$ cat config.mk
export PLATFORM = ihp-sg13g2
export DESIGN_NAME = timeout_counter
export DESIGN_NICKNAME = d
export VERILOG_FILES = /design/src/rtl/timeout_counter.sv
export SDC_FILE = /design/constraint.sdc
export NUM_CORES = 1
export LEC_CHECK = 0
export BUFFER_PORTS_ARGS = -buffer_cell sg13g2_buf_2
export CAP_MARGIN = 20
export CORE_UTILIZATION = 40
export CTS_BUF_LIST = sg13g2_buf_8
export DETAILED_ROUTE_END_ITERATION = 6
export MAX_ROUTING_LAYER = Metal4
export PLACE_DENSITY = 0.55
export SYNTH_ARGS = -nofsm -noshare
export SYNTH_HDL_FRONTEND = slang
export SYNTH_SLANG_ARGS = --single-unit
$ cat constraint.sdc
create_clock -name i_clk -period 1.63 [get_ports i_clk]
set_input_delay 0 -clock i_clk [delete_from_list [all_inputs] [get_ports i_clk]]
set_output_delay 0 -clock i_clk [all_outputs]
set_load 0.1 [all_outputs]
$ cat src/rtl/timeout_counter.sv
// Idle-cycle counter: counts while enabled, saturates at LIMIT-1 and flags
// expiry there so it can never wrap back to zero.
module timeout_counter #(
    parameter int LIMIT = 250000
) (
    input  logic i_clk,
    input  logic i_n_reset,
    input  logic i_clear,
    input  logic i_enable,
    output logic o_expired
);
    localparam int W = (LIMIT < 2) ? 1 : $clog2(LIMIT + 1);
    localparam logic [W-1:0] LAST = W'(LIMIT - 1);

    logic [W-1:0] r_count;

    always_ff @(posedge i_clk) begin
        if (!i_n_reset || i_clear) begin
            r_count <= '0;
        end else if (i_enable && (r_count != LAST)) begin
            r_count <= r_count + W'(1);
        end
    end

    assign o_expired = (r_count == LAST);

endmodule

$ cat ihp-sg13g2_excerpts/config.mk
# Some lines of ihp-sg13g2/config.mk
# The design's config.mk overrides what is set with ?=.
export DONT_USE_CELLS += \
sg13g2_lgcp_1 \
sg13g2_sighold \
sg13g2_slgcp_1 \
sg13g2_dfrbp_2
export MIN_ROUTING_LAYER    ?= Metal2
export MAX_ROUTING_LAYER    ?= Metal5
$ cat ihp-sg13g2_excerpts/tech.lef
# Some lines of ihp-sg13g2/lef/sg13g2_tech.lef
LAYER Metal1
  TYPE ROUTING ;
  DIRECTION HORIZONTAL ;
  PITCH 0.42 ;
  WIDTH 0.16 ;
END Metal1
LAYER Metal2
  TYPE ROUTING ;
  DIRECTION VERTICAL ;
  PITCH 0.48 ;
  WIDTH 0.20 ;
END Metal2
LAYER Metal3
  TYPE ROUTING ;
  DIRECTION HORIZONTAL ;
  PITCH 0.42 ;
  WIDTH 0.20 ;
END Metal3
LAYER Metal4
  TYPE ROUTING ;
  DIRECTION VERTICAL ;
  PITCH 0.48 ;
  WIDTH 0.20 ;
END Metal4
LAYER Metal5
  TYPE ROUTING ;
  DIRECTION HORIZONTAL ;
  PITCH 0.42 ;
  WIDTH 0.20 ;
END Metal5
# Some lines of ihp-sg13g2/lef/sg13g2_stdcell.lef
SITE CoreSite
  CLASS CORE ;
  SIZE 0.48 BY 3.78 ;
END CoreSite
$ cat ihp-sg13g2_excerpts/setRC.tcl
# Some lines of ihp-sg13g2/setRC.tcl
# Resistance in kohm and capacitance in pF, per um of wire. Final timing uses extracted values instead.
set_layer_rc -layer Metal2 -resistance 2.53519E-03 -capacitance 1.69121E-04
set_layer_rc -layer Metal3 -resistance 1.54329E-03 -capacitance 1.82832E-04
set_layer_rc -layer Metal4 -resistance 6.31424E-04 -capacitance 1.66454E-04
set_layer_rc -layer Metal5 -resistance 6.84051E-04 -capacitance 8.57431E-05
set_wire_rc -signal -resistance 2.07259E-03 -capacitance 1.73072E-04
set_wire_rc -clock -resistance 2.48603E-03 -capacitance 1.44812E-04
$ cat ihp-sg13g2_excerpts/cells.lib
/* Parts of the Liberty data used for synthesis and timing (excerpt, values as in the source).
   Cells: for some kinds of gate, the type with the most total area after synthesis of run 1. It
   also covers part of the worst setup path after synthesis of run 1. Delay tables are given for
   some arcs of that path, cut to the rows and columns near its slews and loads. Everything else is
   left out. */
/* ihp-sg13g2/lib/sg13g2_stdcell_typ_1p20V_25C.lib */
library (sg13g2_stdcell_typ_1p20V_25C) {
  delay_model : table_lookup;
  capacitive_load_unit (1,pf);
  leakage_power_unit : "1pW";
  time_unit : "1ns";
  voltage_unit : "1V";
  nom_temperature : 25;
  nom_voltage : 1.2;
  operating_conditions (sg13g2_stdcell_typ_1p20V_25C) {
    process : 1;
    temperature : 25;
    voltage : 1.2;
  }
  lu_table_template (TIMING_DELAY_7x7ds1) {
    variable_1 : input_net_transition;
    variable_2 : total_output_net_capacitance;
  }
  cell (sg13g2_dfrbpq_1) {
    area : 48.9888;
    cell_leakage_power : 510.516;
    pin (Q) {
      direction : "output";
      function : "IQ";
      timing () {
        related_pin : "CLK";
        timing_sense : non_unate;
        timing_type : rising_edge;
        cell_rise (TIMING_DELAY_7x7ds1) {
          index_1 ("0.0186, 0.0966");
          index_2 ("0.001, 0.0234, 0.039");
          values ( \
            "0.156312, 0.221556, 0.264872", \
            "0.193883, 0.259702, 0.303134" \
          );
        }
      }
    }
    pin (CLK) {
      direction : "input";
      capacitance : 0.00276968;
    }
    pin (D) {
      direction : "input";
      capacitance : 0.00141962;
    }
    pin (RESET_B) {
      direction : "input";
      capacitance : 0.00508666;
    }
    ff (IQ,IQN) {
      clear : "RESET_B'";
      clocked_on : "CLK";
      next_state : "D";
    }
  }
  cell (sg13g2_mux2_1) {
    area : 18.144;
    cell_leakage_power : 246.339;
    pin (X) {
      direction : "output";
      function : "(!S*A0)+(S*A1)";
    }
    pin (A0) {
      direction : "input";
      capacitance : 0.00278055;
    }
    pin (A1) {
      direction : "input";
      capacitance : 0.00288461;
    }
    pin (S) {
      direction : "input";
      capacitance : 0.00505031;
    }
  }
  cell (sg13g2_nand3_1) {
    area : 9.072;
    pin (Y) {
      direction : "output";
      function : "!(A*B*C)";
      timing () {
        related_pin : "A";
        timing_sense : negative_unate;
        timing_type : combinational;
        cell_fall (TIMING_DELAY_7x7ds1) {
          index_1 ("0.0186, 0.0966");
          index_2 ("0.001, 0.0234, 0.039");
          values ( \
            "0.0439296, 0.180243, 0.273306", \
            "0.0694206, 0.217081, 0.310674" \
          );
        }
      }
    }
    pin (A) {
      direction : "input";
      capacitance : 0.00287977;
    }
    pin (B) {
      direction : "input";
      capacitance : 0.00300949;
    }
    pin (C) {
      direction : "input";
      capacitance : 0.00297917;
    }
  }
  cell (sg13g2_nand4_1) {
    area : 10.8864;
    pin (Y) {
      direction : "output";
      function : "!(A*B*C*D)";
      timing () {
        related_pin : "D";
        timing_sense : negative_unate;
        timing_type : combinational;
        cell_fall (TIMING_DELAY_7x7ds1) {
          index_1 ("0.0966, 0.174");
          index_2 ("0.001, 0.0234");
          values ( \
            "0.108794, 0.289985", \
            "0.1265, 0.313436" \
          );
        }
      }
    }
    pin (A) {
      direction : "input";
      capacitance : 0.00287103;
    }
    pin (B) {
      direction : "input";
      capacitance : 0.00301034;
    }
    pin (C) {
      direction : "input";
      capacitance : 0.00302907;
    }
    pin (D) {
      direction : "input";
      capacitance : 0.00299934;
    }
  }
  cell (sg13g2_nor2_1) {
    area : 7.2576;
    cell_leakage_power : 82.9235;
    pin (Y) {
      direction : "output";
      function : "!(A+B)";
    }
    pin (A) {
      direction : "input";
      capacitance : 0.00304068;
    }
    pin (B) {
      direction : "input";
      capacitance : 0.00291906;
    }
  }
  cell (sg13g2_nor4_1) {
    area : 10.8864;
    pin (Y) {
      direction : "output";
      function : "!(A+B+C+D)";
      timing () {
        related_pin : "D";
        timing_sense : negative_unate;
        timing_type : combinational;
        cell_rise (TIMING_DELAY_7x7ds1) {
          index_1 ("0.0186, 0.0966");
          index_2 ("0.001, 0.0234, 0.039");
          values ( \
            "0.0712824, 0.340684, 0.524092", \
            "0.0957404, 0.36616, 0.550425" \
          );
        }
      }
    }
    pin (A) {
      direction : "input";
      capacitance : 0.00298675;
    }
    pin (B) {
      direction : "input";
      capacitance : 0.003003;
    }
    pin (C) {
      direction : "input";
      capacitance : 0.00297233;
    }
    pin (D) {
      direction : "input";
      capacitance : 0.00283259;
    }
  }
  cell (sg13g2_xor2_1) {
    area : 14.5152;
    cell_leakage_power : 184.817;
    pin (X) {
      direction : "output";
      function : "(A^B)";
    }
    pin (A) {
      direction : "input";
      capacitance : 0.00574527;
    }
    pin (B) {
      direction : "input";
      capacitance : 0.00513561;
    }
  }
}
[Yosys cells after proc, flatten, opt, wreduce, memory -nomap -nowiden]
Cells that the tools add are included.
Cells by class
  add/sub/neg operators: 1
  reduce and logical (&&, ||, !) cells: 3
  equality and inequality tests: 2
Operators by type and width (number)
  $add A18 B1 Y18 const B: 1
  $eq A18 B18 Y1 const B: 1
  $ne A18 B18 Y1 const B: 1
  $logic_and A1 B1 Y1: 1
  $logic_not A1 Y1: 1
  $logic_or A1 B1 Y1: 1
Word-level totals
  output and inout bits: 1
  bits in registers: 18

[Logic depth before layout (Yosys ltp)]
Gate-level depths: netlist of run 1.
  depth after elaboration: 2
  gate-level depth with buffers: 5
  mapped depth without buffers: 4

[Worst setup path after synthesis of run 1]
OpenSTA, ideal clock, no wires.
  path kind: reg-to-output
  from: reg r_count[14]
  to: out o_expired
  path buffers: 0
  stages on the path, launching flop included: 5
  setup slack: 0.303 ns
  required time: 1.630 ns
  arrival time: 1.327 ns
  cells stage by stage: dfrbpq_1 nand3_1 nor4_1 nand4_1 nor2_1
Between the ends
  longest elaborated chain between the ends: 1
Ends and longest elaborated chain
  start: declaration: line 15  | logic [W-1:0] r_count;
  start signal: assignment: line 21  | r_count <= r_count + W'(1);
  $eq A18 B18 Y1: line 25  | assign o_expired = (r_count == LAST);
  end: declaration: line 10  | output logic o_expired
No other way between the ends.

[Worst setup path after layout of run 1]
Same ends and word-level chain as after synthesis.

[The excerpt's cells in the synthesized netlist of run 1]
Instances and area
  dfrbpq_1: number 18, total area 881.8 µm²
  nor2_1: number 16, total area 116.1 µm²
  mux2_1: number 5, total area 90.7 µm²
  xor2_1: number 5, total area 72.6 µm²
  nand3_1: number 6, total area 54.4 µm²
  nand4_1: number 5, total area 54.4 µm²
  nor4_1: number 1, total area 10.9 µm²
  other types (18): number 49, total area 482.6 µm²
  total: number 105, total area 1763.6 µm²

[Cell delays on the worst setup path before layout of run 1]
OpenSTA, ideal clock, no wires.
Launch
  path kind: reg-to-output
  clock arrival at the launching flip-flop: 0.0000 ns
Arc by arc
  dfrbpq_1: pins CLK->Q, transitions rise->rise, slew at the input 0.0000 ns, fanout 5, load 0.0147 pF, cell delay 0.1871 ns
  nand3_1: pins A->Y, transitions rise->fall, slew at the input 0.0696 ns, fanout 2, load 0.0058 pF, cell delay 0.0914 ns
  nor4_1: pins D->Y, transitions fall->rise, slew at the input 0.0796 ns, fanout 2, load 0.0062 pF, cell delay 0.1533 ns
  nand4_1: pins D->Y, transitions rise->fall, slew at the input 0.1700 ns, fanout 4, load 0.0120 pF, cell delay 0.2170 ns
  nor2_1: pins B->Y, transitions fall->rise, slew at the input 0.1708 ns, fanout 1, load 0.1000 pF, cell delay 0.6778 ns
At the end point
  arrival time: 1.3266 ns
  required time: 1.6300 ns
  setup slack: 0.3034 ns

==> run_summary.xml, run 1 <==
<?xml version="1.0" encoding="UTF-8"?>
<metrics>
  <group name="run_status">
    <metric name="outcome" unit="">completed</metric>
  </group>
  <group name="worst_setup_path">
    <metric name="critPathBufInv" unit="">1</metric>
    <metric name="criticalPathCategory" unit="">reg2out</metric>
    <metric name="path_cells" unit="">nand3_1, nor4_1, nand4_1, nor2_1, buf_2</metric>
    <metric name="critPathArrivalTime" unit="ps">1240</metric>
    <metric name="worstSetupEndpointType" unit="">primary output</metric>
    <metric name="worstPathRequired" unit="ps">1630</metric>
    <metric name="r2r_cells" unit="">4</metric>
    <metric name="critPathCapture" unit="">o_expired</metric>
    <metric name="cp_max_fo" unit="">5</metric>
    <metric name="rrSetupSlack" unit="ps">510</metric>
    <metric name="critPathTopFamily" unit="">simple AND/OR/NAND/NOR gates</metric>
    <metric name="worst_setup_path_start_kind" unit="">flop</metric>
    <metric name="critPathSlowestCell" unit="">nand4_1</metric>
    <metric name="crit-reg2reg-capture" unit="">r_count[15]</metric>
    <metric name="regToRegStartpoint" unit="">r_count[8]</metric>
    <metric name="critical_path.max_stage_delay" unit="ps">260</metric>
    <metric name="crit_start" unit="">r_count[14]</metric>
    <metric name="cp.depth" unit="">5</metric>
  </group>
  <group name="timing">
    <metric name="max_freq" unit="MHz">809</metric>
    <metric name="grt_setup_unrepaired" unit="">false</metric>
    <metric name="hold_violations" unit="">0</metric>
    <metric name="finalSetupViolCount" unit="">0</metric>
    <metric name="fanout_violations" unit="">0</metric>
    <metric name="timing_max_transition_violations_final" unit="">0</metric>
    <metric name="timing.slew.headroom" unit="%">90.7</metric>
    <metric name="fin_worst_hold_slack" unit="ps">103</metric>
    <metric name="period_needed" unit="ps">1240</metric>
    <metric name="finalCritPeriodShare" unit="%">75.9</metric>
    <metric name="worst_slew_pin_slew" unit="ps">233</metric>
    <metric name="setup_tns_final" unit="ps">0</metric>
    <metric name="timing.clock.skew" unit="ps">1.49</metric>
  </group>
  <group name="logic_synthesis">
    <metric name="post_synth_inst_count" unit="">105</metric>
    <metric name="number_of_distinct_library_cells_after_synthesis" unit="">25</metric>
    <metric name="avgSynthCellArea" unit="um^2">16.8</metric>
    <metric name="ff_latch_count_synth" unit="">18</metric>
    <metric name="synth_largest_area_cell" unit="">dfrbpq_1</metric>
    <metric name="synthesis.yosys.warnings" unit="">1</metric>
    <metric name="yosys-top-cells-area" unit="">dfrbpq_1 50%, nor2_1 6.6%, mux2_1 5.1%, xor2_1 4.1%, and2_1 3.6%</metric>
    <metric name="portion_of_the_post_synthesis_area_used_by_sequential_elements" unit="%">50.0</metric>
    <metric name="netlist_area" unit="um^2">1760</metric>
    <metric name="post-synth-top-area-fraction" unit="%">50.0</metric>
  </group>
  <group name="cts">
    <metric name="htree_num_levels" unit="">2</metric>
    <metric name="clock_latency_on_the_worst_skew_pair" unit="ps">140</metric>
    <metric name="cts_buffers" unit="">5</metric>
    <metric name="post_cts_setup_buffer_count" unit="">0</metric>
    <metric name="numClockSinks" unit="">18</metric>
    <metric name="cts_hold_repair.buffers" unit="">0</metric>
    <metric name="cts_tree" unit="">done</metric>
    <metric name="cts_resized" unit="">0</metric>
    <metric name="clkSlewWorstSetupHoldPaths" unit="ps">30</metric>
    <metric name="cts.root.buffer_cell" unit="">buf_8</metric>
    <metric name="clock_tree.buffer_depth" unit="">2</metric>
  </group>
  <group name="detailed_routing">
    <metric name="routed-via-count" unit="">739</metric>
    <metric name="route.detailed.drc" unit="">0</metric>
    <metric name="wl_metal2" unit="mm">1.40</metric>
    <metric name="top_signal_layer_used" unit="">Metal4</metric>
    <metric name="metal3_length" unit="mm">1.07</metric>
    <metric name="metal4_wirelength" unit="um">41</metric>
    <metric name="viasPerCell" unit="">5.56</metric>
    <metric name="drt_wl_total" unit="mm">2.52</metric>
    <metric name="drt-wirelength-per-cell" unit="um">18.9</metric>
    <metric name="route.antenna.remaining_nets" unit="">0</metric>
    <metric name="drt_iter0_drc" unit="">24</metric>
    <metric name="drt_pre_antenna_iters" unit="">4</metric>
  </group>
  <group name="worst_hold_path">
    <metric name="holdCritPathClass" unit="">in2reg</metric>
  </group>
  <group name="flow_run">
    <metric name="max_cap_viol_count" unit="">0</metric>
  </group>
  <group name="floorplanning">
    <metric name="placeableCoreArea" unit="um^2">4230</metric>
    <metric name="core.rowCount" unit="">17</metric>
    <metric name="horizontal_extent_of_the_die" unit="um">101</metric>
    <metric name="floorplan.die.height" unit="um">101</metric>
    <metric name="start_util" unit="%">41.7</metric>
    <metric name="io_pins" unit="">5</metric>
    <metric name="nWellTaps" unit="">0</metric>
    <metric name="dieArea" unit="um^2">10300</metric>
  </group>
  <group name="pwr">
    <metric name="leakage_power_summed_over_all_cells" unit="uW">0.141</metric>
    <metric name="pwr_density_cell" unit="nW/um^2">472</metric>
    <metric name="ir_worst_vdd" unit="V">0.00209</metric>
  </group>
  <group name="finish">
    <metric name="antenna_cells" unit="">0</metric>
    <metric name="top_regs" unit="">r_count (18)</metric>
    <metric name="register_bank_with_the_most_flops" unit="">r_count</metric>
    <metric name="utilization" unit="%">48.6</metric>
    <metric name="largest_reg_flops" unit="">18</metric>
    <metric name="drive_above_1_share" unit="%">9.02</metric>
    <metric name="fillerInstances" unit="">261</metric>
    <metric name="synthToLayoutAreaGrowth" unit="%">16.4</metric>
    <metric name="nNetsFinal" unit="">137</metric>
  </group>
  <group name="placed_design">
    <metric name="port_buffers" unit="">4</metric>
    <metric name="post-dp-hpwl" unit="mm">1.97</metric>
    <metric name="finalWeightedCongestion" unit="">0.565</metric>
  </group>
  <group name="grt">
    <metric name="grt_max_degree" unit="">9</metric>
    <metric name="grt_pass1_wl" unit="mm">4.46</metric>
    <metric name="grt-ovfl-total" unit="">0</metric>
    <metric name="grt_use_total" unit="%">5.57</metric>
    <metric name="first_global_vias" unit="">795</metric>
    <metric name="grt_antenna_before_repair" unit="">0</metric>
  </group>
</metrics>
[cells in the mapped netlist]
cell type and count:
a21o_1 1, a21oi_1 5, and2_1 7, and3_1 2, and4_1 2, buf_1 2
dfrbpq_1 18, inv_1 4, mux2_1 5, nand2_1 3, nand2_2 1, nand2b_1 3
nand3_1 6, nand4_1 5, nor2_1 16, nor2b_1 1, nor3_1 4, nor4_1 1
nor4_2 2, o21ai_1 5, or2_1 3, or3_1 1, tiehi 1, xnor2_1 2
xor2_1 5
[stage by stage]
stage	area, um^2	setup WS, ps	cells	power [uW]
after floorplan	1890	303	122	617
after global placement	1920	523	126	624
after detailed placement	1920	506	126	624
after CTS	2050	349	133	974
after global routing	2050	233	133	999
final	2050	393	133	969
[kinds of logic (layout without fill, tap and decap cells)]
kind of cell | count (synthesis) | count (layout) | share of synthesized area [%]
other | 1 | 18 | 0.412
xor gates and xnor gates | 7 | 7 | 5.76
muxes | 5 | 5 | 5.14
buffers and inverters | 6 | 17 | 2.06
AOI/OAI and AO/OA | 11 | 11 | 5.86
and+or+nand+nor | 57 | 57 | 30.8
DFF | 18 | 18 | 50.0
[placed cells by master (no fill, tap or decap)]
cell	synthesis	final
a21o_1	1	1
a21oi_1	5	5
and2_1	7	7
and3_1	2	2
and4_1	2	2
buf_1	2	2
buf_2	0	4
buf_8	0	5
dfrbpq_1	18	18
inv_1	4	6
mux2_1	5	5
nand2_1	3	3
nand2_2	1	1
nand2b_1	3	3
nand3_1	6	6
nand4_1	5	5
nor2_1	16	16
nor2b_1	1	1
nor3_1	4	4
nor4_1	1	1
nor4_2	2	2
o21ai_1	5	5
or2_1	3	3
or3_1	1	1
tiehi	1	18
xnor2_1	2	2
xor2_1	5	5
[how the worst min path moves through the flow]
stage                   from         end  slack, ps  cells after the start
floorplan           i_enable  r_count[0]        130                      2
global placement    i_enable  r_count[0]        230                      3
detailed placement  i_enable  r_count[0]        240                      3
CTS                 i_enable  r_count[0]         90                      3
global route        i_enable  r_count[0]        100                      3
finish              i_enable  r_count[0]        100                      3
[worst reg2reg max path: stages (launching register included)]
cell      delay [ps]
dfrbpq_1         220
nand4_1          250
or2_1            210
nor3_1           130
mux2_1           190
[routing by layer]
metal / vias to the layer above / GRT usage (%)
Metal5: - / -
Metal4: 0 / 0
Metal3: 10 / 6.26
Metal2: 314 / 10.2
Metal1: 415 / -
[where the power goes]
part	internal (uW)	switching (uW)
Clock	229	120
Combinational	4.98	13.5
Sequential	600	1.16
Total	834	134
[layout make-up]
| class | count | area, um^2 | share of cell area (%) |
|---|---|---|---|
| Clock buffer | 5 | 118 | 5.75 |
| Clock inverter | 2 | 10.9 | 0.531 |
| Inverter | 4 | 21.8 | 1.06 |
| Multi-Input combinational cell | 80 | 838 | 40.8 |
| Sequential cell | 18 | 882 | 43.0 |
| Tie cell | 18 | 131 | 6.37 |
| Timing Repair Buffer | 6 | 50.8 | 2.48 |
(Power assumes the default switching activity.)
==> run 2: changes to the inputs <==
--- a/config.mk
+++ b/config.mk
@@ -11,7 +11,7 @@
 export CTS_BUF_LIST = sg13g2_buf_8
 export DETAILED_ROUTE_END_ITERATION = 6
 export MAX_ROUTING_LAYER = Metal4
-export PLACE_DENSITY = 0.55
+export PLACE_DENSITY = 0.58
 export SYNTH_ARGS = -nofsm -noshare
 export SYNTH_HDL_FRONTEND = slang
 export SYNTH_SLANG_ARGS = --single-unit
==> constraint.sdc (replaced) <==
create_clock -name i_clk -period 1.1 [get_ports i_clk]
set_input_delay 0 -clock i_clk [delete_from_list [all_inputs] [get_ports i_clk]]
set_output_delay 0 -clock i_clk [all_outputs]
set_load 0.1 [all_outputs]
==> run 2 against run 1 <==
Against the previous run:
- via count grew 9.3%
- combinational power is 55% higher
- core utilization increased by 5.2 points
- non-clock buffer count is 16 higher
- clock power is 48% higher
- hold slack improved by 8.0 ps
- largest cell class unchanged
==> run_summary.xml, run 2 (synthesis results as in run 1) <==
<?xml version="1.0" encoding="UTF-8"?>
<metrics>
  <group name="run_status">
    <metric name="outcome" unit="">completed</metric>
  </group>
  <group name="timing">
    <metric name="finalCritPeriodShare" unit="%">99.0</metric>
    <metric name="fanout_violations" unit="">0</metric>
    <metric name="hold_violations" unit="">0</metric>
    <metric name="worst_slew_pin_slew" unit="ps">176</metric>
    <metric name="finalSetupViolCount" unit="">0</metric>
    <metric name="timing.clock.skew" unit="ps">2.58</metric>
    <metric name="setup_ws" unit="ps">11.4</metric>
    <metric name="timing.slew.headroom" unit="%">93.0</metric>
    <metric name="max_freq" unit="MHz">919</metric>
    <metric name="grt_setup_unrepaired" unit="">true</metric>
    <metric name="timing_max_transition_violations_final" unit="">0</metric>
    <metric name="period_needed" unit="ps">1090</metric>
  </group>
  <group name="grt">
    <metric name="grt-ovfl-total" unit="">0</metric>
    <metric name="first_global_vias" unit="">869</metric>
    <metric name="grt_use_total" unit="%">5.74</metric>
    <metric name="grt_antenna_before_repair" unit="">0</metric>
    <metric name="grt_pass1_wl" unit="mm">4.67</metric>
    <metric name="grt_max_degree" unit="">9</metric>
  </group>
  <group name="cts">
    <metric name="cts_hold_repair.buffers" unit="">0</metric>
    <metric name="numClockSinks" unit="">18</metric>
    <metric name="clock_latency_on_the_worst_skew_pair" unit="ps">140</metric>
    <metric name="cts_buffers" unit="">5</metric>
    <metric name="clkSlewWorstSetupHoldPaths" unit="ps">30</metric>
    <metric name="cts.root.buffer_cell" unit="">buf_8</metric>
    <metric name="cts_tree" unit="">done</metric>
    <metric name="clock_tree.buffer_depth" unit="">2</metric>
    <metric name="htree_num_levels" unit="">2</metric>
  </group>
  <group name="worst_setup_path">
    <metric name="worst_setup_path_start_kind" unit="">flop</metric>
    <metric name="criticalPathCategory" unit="">reg2out</metric>
    <metric name="cp_max_fo" unit="">3</metric>
    <metric name="r2r_cells" unit="">6</metric>
    <metric name="regToRegStartpoint" unit="">r_count[15]</metric>
    <metric name="crit_start" unit="">r_count[15]</metric>
    <metric name="cp.depth" unit="">6</metric>
    <metric name="critical_path.max_stage_delay" unit="ps">190</metric>
    <metric name="worstPathRequired" unit="ps">1100</metric>
    <metric name="critPathBufInv" unit="">2</metric>
    <metric name="rrSetupSlack" unit="ps">40</metric>
    <metric name="critPathSlowestCell" unit="">dfrbpq_2</metric>
    <metric name="critPathCapture" unit="">o_expired</metric>
    <metric name="crit-reg2reg-capture" unit="">r_count[0]</metric>
    <metric name="path_cells" unit="">nand3_1, nor4_2, nand4_1, buf_2, nor2_2, buf_16</metric>
    <metric name="critPathArrivalTime" unit="ps">1090</metric>
    <metric name="critPathTopFamily" unit="">simple AND/OR/NAND/NOR gates</metric>
    <metric name="worstSetupEndpointType" unit="">primary output</metric>
  </group>
  <group name="detailed_routing">
    <metric name="route.antenna.remaining_nets" unit="">0</metric>
    <metric name="drt-wirelength-per-cell" unit="um">18.3</metric>
    <metric name="metal4_wirelength" unit="um">23</metric>
    <metric name="top_signal_layer_used" unit="">Metal4</metric>
    <metric name="drt_wl_total" unit="mm">2.73</metric>
    <metric name="drt_pre_antenna_iters" unit="">4</metric>
    <metric name="routed-via-count" unit="">808</metric>
    <metric name="wl_metal2" unit="mm">1.53</metric>
    <metric name="metal3_length" unit="mm">1.18</metric>
    <metric name="route.detailed.drc" unit="">0</metric>
    <metric name="viasPerCell" unit="">5.42</metric>
    <metric name="drt_iter0_drc" unit="">29</metric>
  </group>
  <group name="floorplanning">
    <metric name="floorplan.die.height" unit="um">101</metric>
    <metric name="placeableCoreArea" unit="um^2">4230</metric>
    <metric name="io_pins" unit="">5</metric>
    <metric name="core.rowCount" unit="">17</metric>
    <metric name="horizontal_extent_of_the_die" unit="um">101</metric>
    <metric name="start_util" unit="%">41.7</metric>
    <metric name="dieArea" unit="um^2">10300</metric>
    <metric name="nWellTaps" unit="">0</metric>
  </group>
  <group name="pwr">
    <metric name="leakage_power_summed_over_all_cells" unit="uW">0.132</metric>
    <metric name="power" unit="uW">1440</metric>
    <metric name="ir_worst_vdd" unit="V">0.00354</metric>
    <metric name="pwr_density_cell" unit="nW/um^2">633</metric>
  </group>
  <group name="finish">
    <metric name="synthToLayoutAreaGrowth" unit="%">28.8</metric>
    <metric name="top_regs" unit="">r_count (18)</metric>
    <metric name="drive_above_1_share" unit="%">19.5</metric>
    <metric name="nNetsFinal" unit="">153</metric>
    <metric name="largest_reg_flops" unit="">18</metric>
    <metric name="antenna_cells" unit="">0</metric>
    <metric name="mostFrequentLayoutCells" unit="">18 x tiehi, 16 x buf_1, 14 x nor2_1</metric>
    <metric name="register_bank_with_the_most_flops" unit="">r_count</metric>
    <metric name="final_common_cell" unit="">tiehi</metric>
  </group>
  <group name="flow_run">
    <metric name="max_cap_viol_count" unit="">0</metric>
  </group>
  <group name="placed_design">
    <metric name="dp_slack" unit="ps">34.9</metric>
    <metric name="post-dp-hpwl" unit="mm">1.98</metric>
    <metric name="port_buffers" unit="">4</metric>
    <metric name="finalWeightedCongestion" unit="">0.546</metric>
  </group>
  <group name="worst_hold_path">
    <metric name="holdCritPathClass" unit="">in2reg</metric>
  </group>
</metrics>
[run 2: changes by cell type in the layout (fill, tap and decap cells not counted), sizes merged]
cell / previous run / this run
buf: 11 / 27
[run 2: timing repair]
action / 4_1_cts / 5_1_grt
gates resized for setup: 4 / 12
setup buffers: 6 / 3
pin swaps: 4 / 7
endpoints found under the setup margin: 1 / 9
[run 2: report_power, final]
part	internal (uW)	total [uW]	switching, uW
registers	891	892	1.86
logic	7.92	28.6	20.6
clock network	340	516	177
total	1240	1440	199
[run 2: final cells by class]
class	instances	area (um^2)
Clock buffer	5	118
Sequential cell	18	893
Inverter	4	21.8
Fill cell	240	1950
Multi-Input combinational cell	80	891
Timing Repair Buffer	22	207
Clock inverter	2	10.9
Tie cell	18	131
[run 2: per-stage QoR]
stage | area, um^2 | setup TNS [ps] | cells | hold WS, ps | utilization (%)
2_1_floorplan | 1890 | 0 | 122 | 131 | -
3_3_place_gp | 2030 | 0 | 135 | 240 | 48.0
3_5_place_dp | 2030 | 0 | 135 | 259 | 48.0
4_1_cts | 2210 | 0 | 147 | 109 | 52.3
5_1_grt | 2270 | -239 | 149 | 126 | 53.8
6_report | 2270 | 0 | 149 | 111 | 53.8
[run 2: how the worst min path moves through the flow]
stage	start	endpoint	slack (ps)	cells past startpoint
floorplan	i_enable	r_count[0]	130	2
global placement	i_enable	r_count[0]	240	3
detailed placement	i_enable	r_count[0]	260	3
CTS	i_enable	r_count[0]	110	3
global route	i_enable	r_count[0]	130	3
finish	i_enable	r_count[0]	110	3
[run 2: routing by layer]
metal	up-vias	global-route usage, %
Metal4	0	0
Metal5	-	-
Metal3	7	6.85
Metal2	351	9.96
Metal1	450	-
[run 2: worst reg2reg max path, stage delays in order, from the launching register on]
cell	delay (ps)
dfrbpq_2	190
nand3_1	140
nor4_2	190
nand4_1	120
buf_2	110
buf_1	100
a21oi_1	80
==> run 3: changes to the inputs <==
--- a/config.mk
+++ b/config.mk
@@ -5,13 +5,14 @@
 export SDC_FILE = /design/constraint.sdc
 export NUM_CORES = 1
 export LEC_CHECK = 0
-export BUFFER_PORTS_ARGS = -buffer_cell sg13g2_buf_2
+export ABC_AREA = 1
 export CAP_MARGIN = 20
 export CORE_UTILIZATION = 40
 export CTS_BUF_LIST = sg13g2_buf_8
 export DETAILED_ROUTE_END_ITERATION = 6
+export DONT_BUFFER_PORTS = 1
 export MAX_ROUTING_LAYER = Metal4
-export PLACE_DENSITY = 0.58
+export PLACE_DENSITY = 0.54
 export SYNTH_ARGS = -nofsm -noshare
 export SYNTH_HDL_FRONTEND = slang
 export SYNTH_SLANG_ARGS = --single-unit
==> constraint.sdc (replaced) <==
create_clock -name i_clk -period 1.3 [get_ports i_clk]
set_input_delay 0 -clock i_clk [delete_from_list [all_inputs] [get_ports i_clk]]
set_output_delay 0 -clock i_clk [all_outputs]
set_load 0.1 [all_outputs]
==> run 3 against run 2 <==
Against the previous run:
- the flow now finishes with violations (negative setup slack)
- register-to-register slack worse by 130 ps
- total power down 15%
- routed wire length up 1.5%
- via count up 6.4%
- critical path depth grew 7
- largest cell class unchanged
==> run_summary.xml, run 3 <==
<?xml version="1.0" encoding="UTF-8"?>
<metrics>
  <group name="cts">
    <metric name="clock_latency_on_the_worst_skew_pair" unit="ps">140</metric>
    <metric name="numClockSinks" unit="">18</metric>
    <metric name="cts_tree" unit="">done</metric>
    <metric name="clock_tree.buffer_depth" unit="">2</metric>
    <metric name="htree_num_levels" unit="">2</metric>
    <metric name="clkSlewWorstSetupHoldPaths" unit="ps">30</metric>
    <metric name="cts.root.buffer_cell" unit="">buf_8</metric>
    <metric name="cts_buffers" unit="">5</metric>
  </group>
  <group name="timing">
    <metric name="grt_setup_unrepaired" unit="">true</metric>
    <metric name="fin_worst_hold_slack" unit="ps">87.0</metric>
    <metric name="finalCritPeriodShare" unit="%">107</metric>
    <metric name="timing.clock.skew" unit="ps">2.16</metric>
    <metric name="finalSetupViolCount" unit="">3</metric>
    <metric name="timing_max_transition_violations_final" unit="">0</metric>
    <metric name="worst_slew_pin_slew" unit="ps">216</metric>
    <metric name="period_needed" unit="ps">1390</metric>
    <metric name="setup_ws" unit="ps">-89.6</metric>
    <metric name="hold_violations" unit="">0</metric>
    <metric name="fanout_violations" unit="">0</metric>
    <metric name="timing.slew.headroom" unit="%">91.4</metric>
    <metric name="max_freq" unit="MHz">720</metric>
  </group>
  <group name="detailed_routing">
    <metric name="viasPerCell" unit="">4.94</metric>
    <metric name="route.antenna.remaining_nets" unit="">0</metric>
    <metric name="route.detailed.drc" unit="">0</metric>
    <metric name="drt_pre_antenna_iters" unit="">4</metric>
    <metric name="drt_wl_total" unit="mm">2.77</metric>
    <metric name="metal3_length" unit="mm">1.16</metric>
    <metric name="wl_metal2" unit="mm">1.51</metric>
    <metric name="drt_iter0_drc" unit="">36</metric>
    <metric name="drt-wirelength-per-cell" unit="um">15.9</metric>
    <metric name="routed-via-count" unit="">860</metric>
    <metric name="metal4_wirelength" unit="um">102</metric>
  </group>
  <group name="worst_setup_path">
    <metric name="crit_start" unit="">r_count[6]</metric>
    <metric name="cp_max_fo" unit="">5</metric>
    <metric name="rrSetupSlack" unit="ps">-90</metric>
    <metric name="worstPathRequired" unit="ps">1320</metric>
    <metric name="worstSetupEndpointType" unit="">flop</metric>
    <metric name="crit-reg2reg-capture" unit="">r_count[7]</metric>
    <metric name="r2r_cells" unit="">13</metric>
    <metric name="regToRegStartpoint" unit="">r_count[6]</metric>
    <metric name="criticalPathCategory" unit="">reg2reg</metric>
    <metric name="critPathArrivalTime" unit="ps">1410</metric>
    <metric name="worst_setup_path_start_kind" unit="">flop</metric>
  </group>
  <group name="logic_synthesis">
    <metric name="avgSynthCellArea" unit="um^2">14.3</metric>
    <metric name="number_of_distinct_library_cells_after_synthesis" unit="">16</metric>
    <metric name="portion_of_the_post_synthesis_area_used_by_sequential_elements" unit="%">52.1</metric>
    <metric name="netlist_area" unit="um^2">1690</metric>
    <metric name="yosys-top-cells-count" unit="">24 x nor2_1, 18 x dfrbpq_1, 18 x inv_1</metric>
    <metric name="synthesis.yosys.warnings" unit="">1</metric>
    <metric name="post_synth_inst_count" unit="">118</metric>
    <metric name="synthFlopType" unit="">dfrbpq_1</metric>
    <metric name="post-synth-top-area-fraction" unit="%">52.1</metric>
    <metric name="most_common_cell_in_the_synthesized_netlist" unit="">nor2_1</metric>
    <metric name="synth_largest_area_cell" unit="">dfrbpq_1</metric>
    <metric name="yosys-top-cells-area" unit="">dfrbpq_1 52%, nor2_1 10%, nor3_1 8.0%, nand2_1 6.0%, inv_1 5.8%</metric>
    <metric name="ff_latch_count_synth" unit="">18</metric>
  </group>
  <group name="floorplanning">
    <metric name="start_util" unit="%">43.5</metric>
    <metric name="core.rowCount" unit="">16</metric>
    <metric name="nWellTaps" unit="">0</metric>
    <metric name="horizontal_extent_of_the_die" unit="um">100</metric>
    <metric name="io_pins" unit="">5</metric>
    <metric name="placeableCoreArea" unit="um^2">3890</metric>
    <metric name="dieArea" unit="um^2">10000</metric>
    <metric name="floorplan.die.height" unit="um">100</metric>
  </group>
  <group name="worst_hold_path">
    <metric name="worstHoldEndpoint" unit="">r_count[1]</metric>
    <metric name="holdCritPathClass" unit="">in2reg</metric>
    <metric name="min_delay_path_depth" unit="">4</metric>
    <metric name="min_from" unit="">i_enable</metric>
  </group>
  <group name="run_status">
    <metric name="violations_in_the_final_reports" unit="">negative setup slack</metric>
    <metric name="outcome" unit="">finished with violations</metric>
  </group>
  <group name="finish">
    <metric name="fillerInstances" unit="">224</metric>
    <metric name="register_bank_with_the_most_flops" unit="">r_count</metric>
    <metric name="largest_reg_flops" unit="">18</metric>
    <metric name="final_common_cell" unit="">buf_1</metric>
    <metric name="drive_above_1_share" unit="%">19.5</metric>
    <metric name="synthToLayoutAreaGrowth" unit="%">33.5</metric>
    <metric name="nNetsFinal" unit="">178</metric>
    <metric name="mostFrequentLayoutCells" unit="">29 x buf_1, 19 x nor2_1, 18 x inv_1, 18 x tiehi, 13 x dfrbpq_1</metric>
    <metric name="antenna_cells" unit="">0</metric>
    <metric name="fin_cells" unit="">174</metric>
    <metric name="top_regs" unit="">r_count (18)</metric>
  </group>
  <group name="placed_design">
    <metric name="place_inst" unit="">153</metric>
    <metric name="finalWeightedCongestion" unit="">0.533</metric>
    <metric name="port_buffers" unit="">0</metric>
    <metric name="post-dp-hpwl" unit="mm">1.98</metric>
  </group>
  <group name="pwr">
    <metric name="ir_worst_vdd" unit="V">0.00845</metric>
    <metric name="internal_power" unit="uW">1050</metric>
    <metric name="switching_share" unit="%">13.8</metric>
    <metric name="power" unit="uW">1210</metric>
    <metric name="comb_power_share" unit="%">1.7</metric>
    <metric name="leakage_power_summed_over_all_cells" unit="uW">0.110</metric>
    <metric name="clkPwrFrac" unit="%">36.1</metric>
    <metric name="pwr_density_cell" unit="nW/um^2">538</metric>
    <metric name="switchingPower" unit="uW">167</metric>
    <metric name="seq_power_share" unit="%">62.1</metric>
  </group>
  <group name="grt">
    <metric name="grt-ovfl-total" unit="">0</metric>
    <metric name="grt_antenna_before_repair" unit="">0</metric>
    <metric name="grt_pass1_wl" unit="mm">4.70</metric>
    <metric name="first_global_vias" unit="">860</metric>
    <metric name="grt_max_degree" unit="">9</metric>
    <metric name="grt_use_total" unit="%">6.34</metric>
  </group>
  <group name="flow_run">
    <metric name="max_cap_viol_count" unit="">0</metric>
  </group>
</metrics>
-- run 3: worst max-delay path by stage --
stage	depth (start not counted)	slack, ps	end
final	13	-90	r_count[7]
after global routing	13	-180	r_count[7]
after CTS	12	-20	r_count[16]
after detailed placement	12	-20	r_count[16]
after global placement	12	-8	r_count[16]
after floorplan	10	-60	r_count[16]
-- run 3: through the flow --
stage / util [%] / area [um^2] / setup TNS, ps / setup WS, ps
after CTS: 55.7 / 2170 / -26.3 / -16.2
after detailed placement: 50.0 / 1950 / -27.6 / -23.3
after floorplan: - / 1810 / -182 / -60.2
final: 58.0 / 2260 / -133 / -89.6
after global placement: 50.0 / 1950 / -7.93 / -7.93
after global routing: 58.0 / 2260 / -810 / -185
-- run 3: cells by family (layout without fill, tap and decap cells) --
family	Yosys count	after routing	share of synthesized area [%]
AO/OA/AOI/OAI	7	7	3.76
buffers and inverters	19	58	6.22
flip-flops	18	18	52.1
other	1	18	0.429
AND/OR/NAND/NOR	73	73	37.4
-- run 3: cell type report --
type	count	area, um^2	area share [%]
repair buffers	33	254	11.3
inverters	18	102	4.50
clock buffers	5	118	5.23
tie cells	18	131	5.79
clock inverters	2	10.9	0.482
flip-flops and latches	18	891	39.5
multi-input cells	80	751	33.3
-- run 3: per-layer routing --
metal | GRT usage [%] | part of all wire (%) | vias to the layer above
Metal5 | - | 0 | -
Metal4 | 0 | 3.7 | 0
Metal3 | 7.15 | 42 | 21
Metal2 | 11.6 | 55 | 354
Metal1 | - | - | 485
-- run 3: power groups by stage --
stage               Combinational, uW  Sequential [uW]  Clock, uW
floorplan                        13.4              759          0
global route                     25.2              754        477
global placement                 17.7              760          0
detailed placement               17.8              760          0
finish                           21.2              755        439
CTS                              20.0              754        452
-- run 3: what timing repair did --
action                                 CTS  global route
setup buffers                           10             3
resized for setup                        1            19
pin swaps                                2             6
setup endpoints to repair                2             9
endpoints found under the hold margin    1             0
hold buffers                             1             0
-- run 3: critical path, stage by stage, from the launching register on --
cell and delay [ps]:
dfrbpq_1 180, inv_1 90, nand2_1 70, nor3_1 100, nand3_1 160, nand3_1 100, buf_1 80, buf_1 70
buf_1 60, buf_1 60, buf_1 60, buf_1 60, buf_1 60, and3_1 110
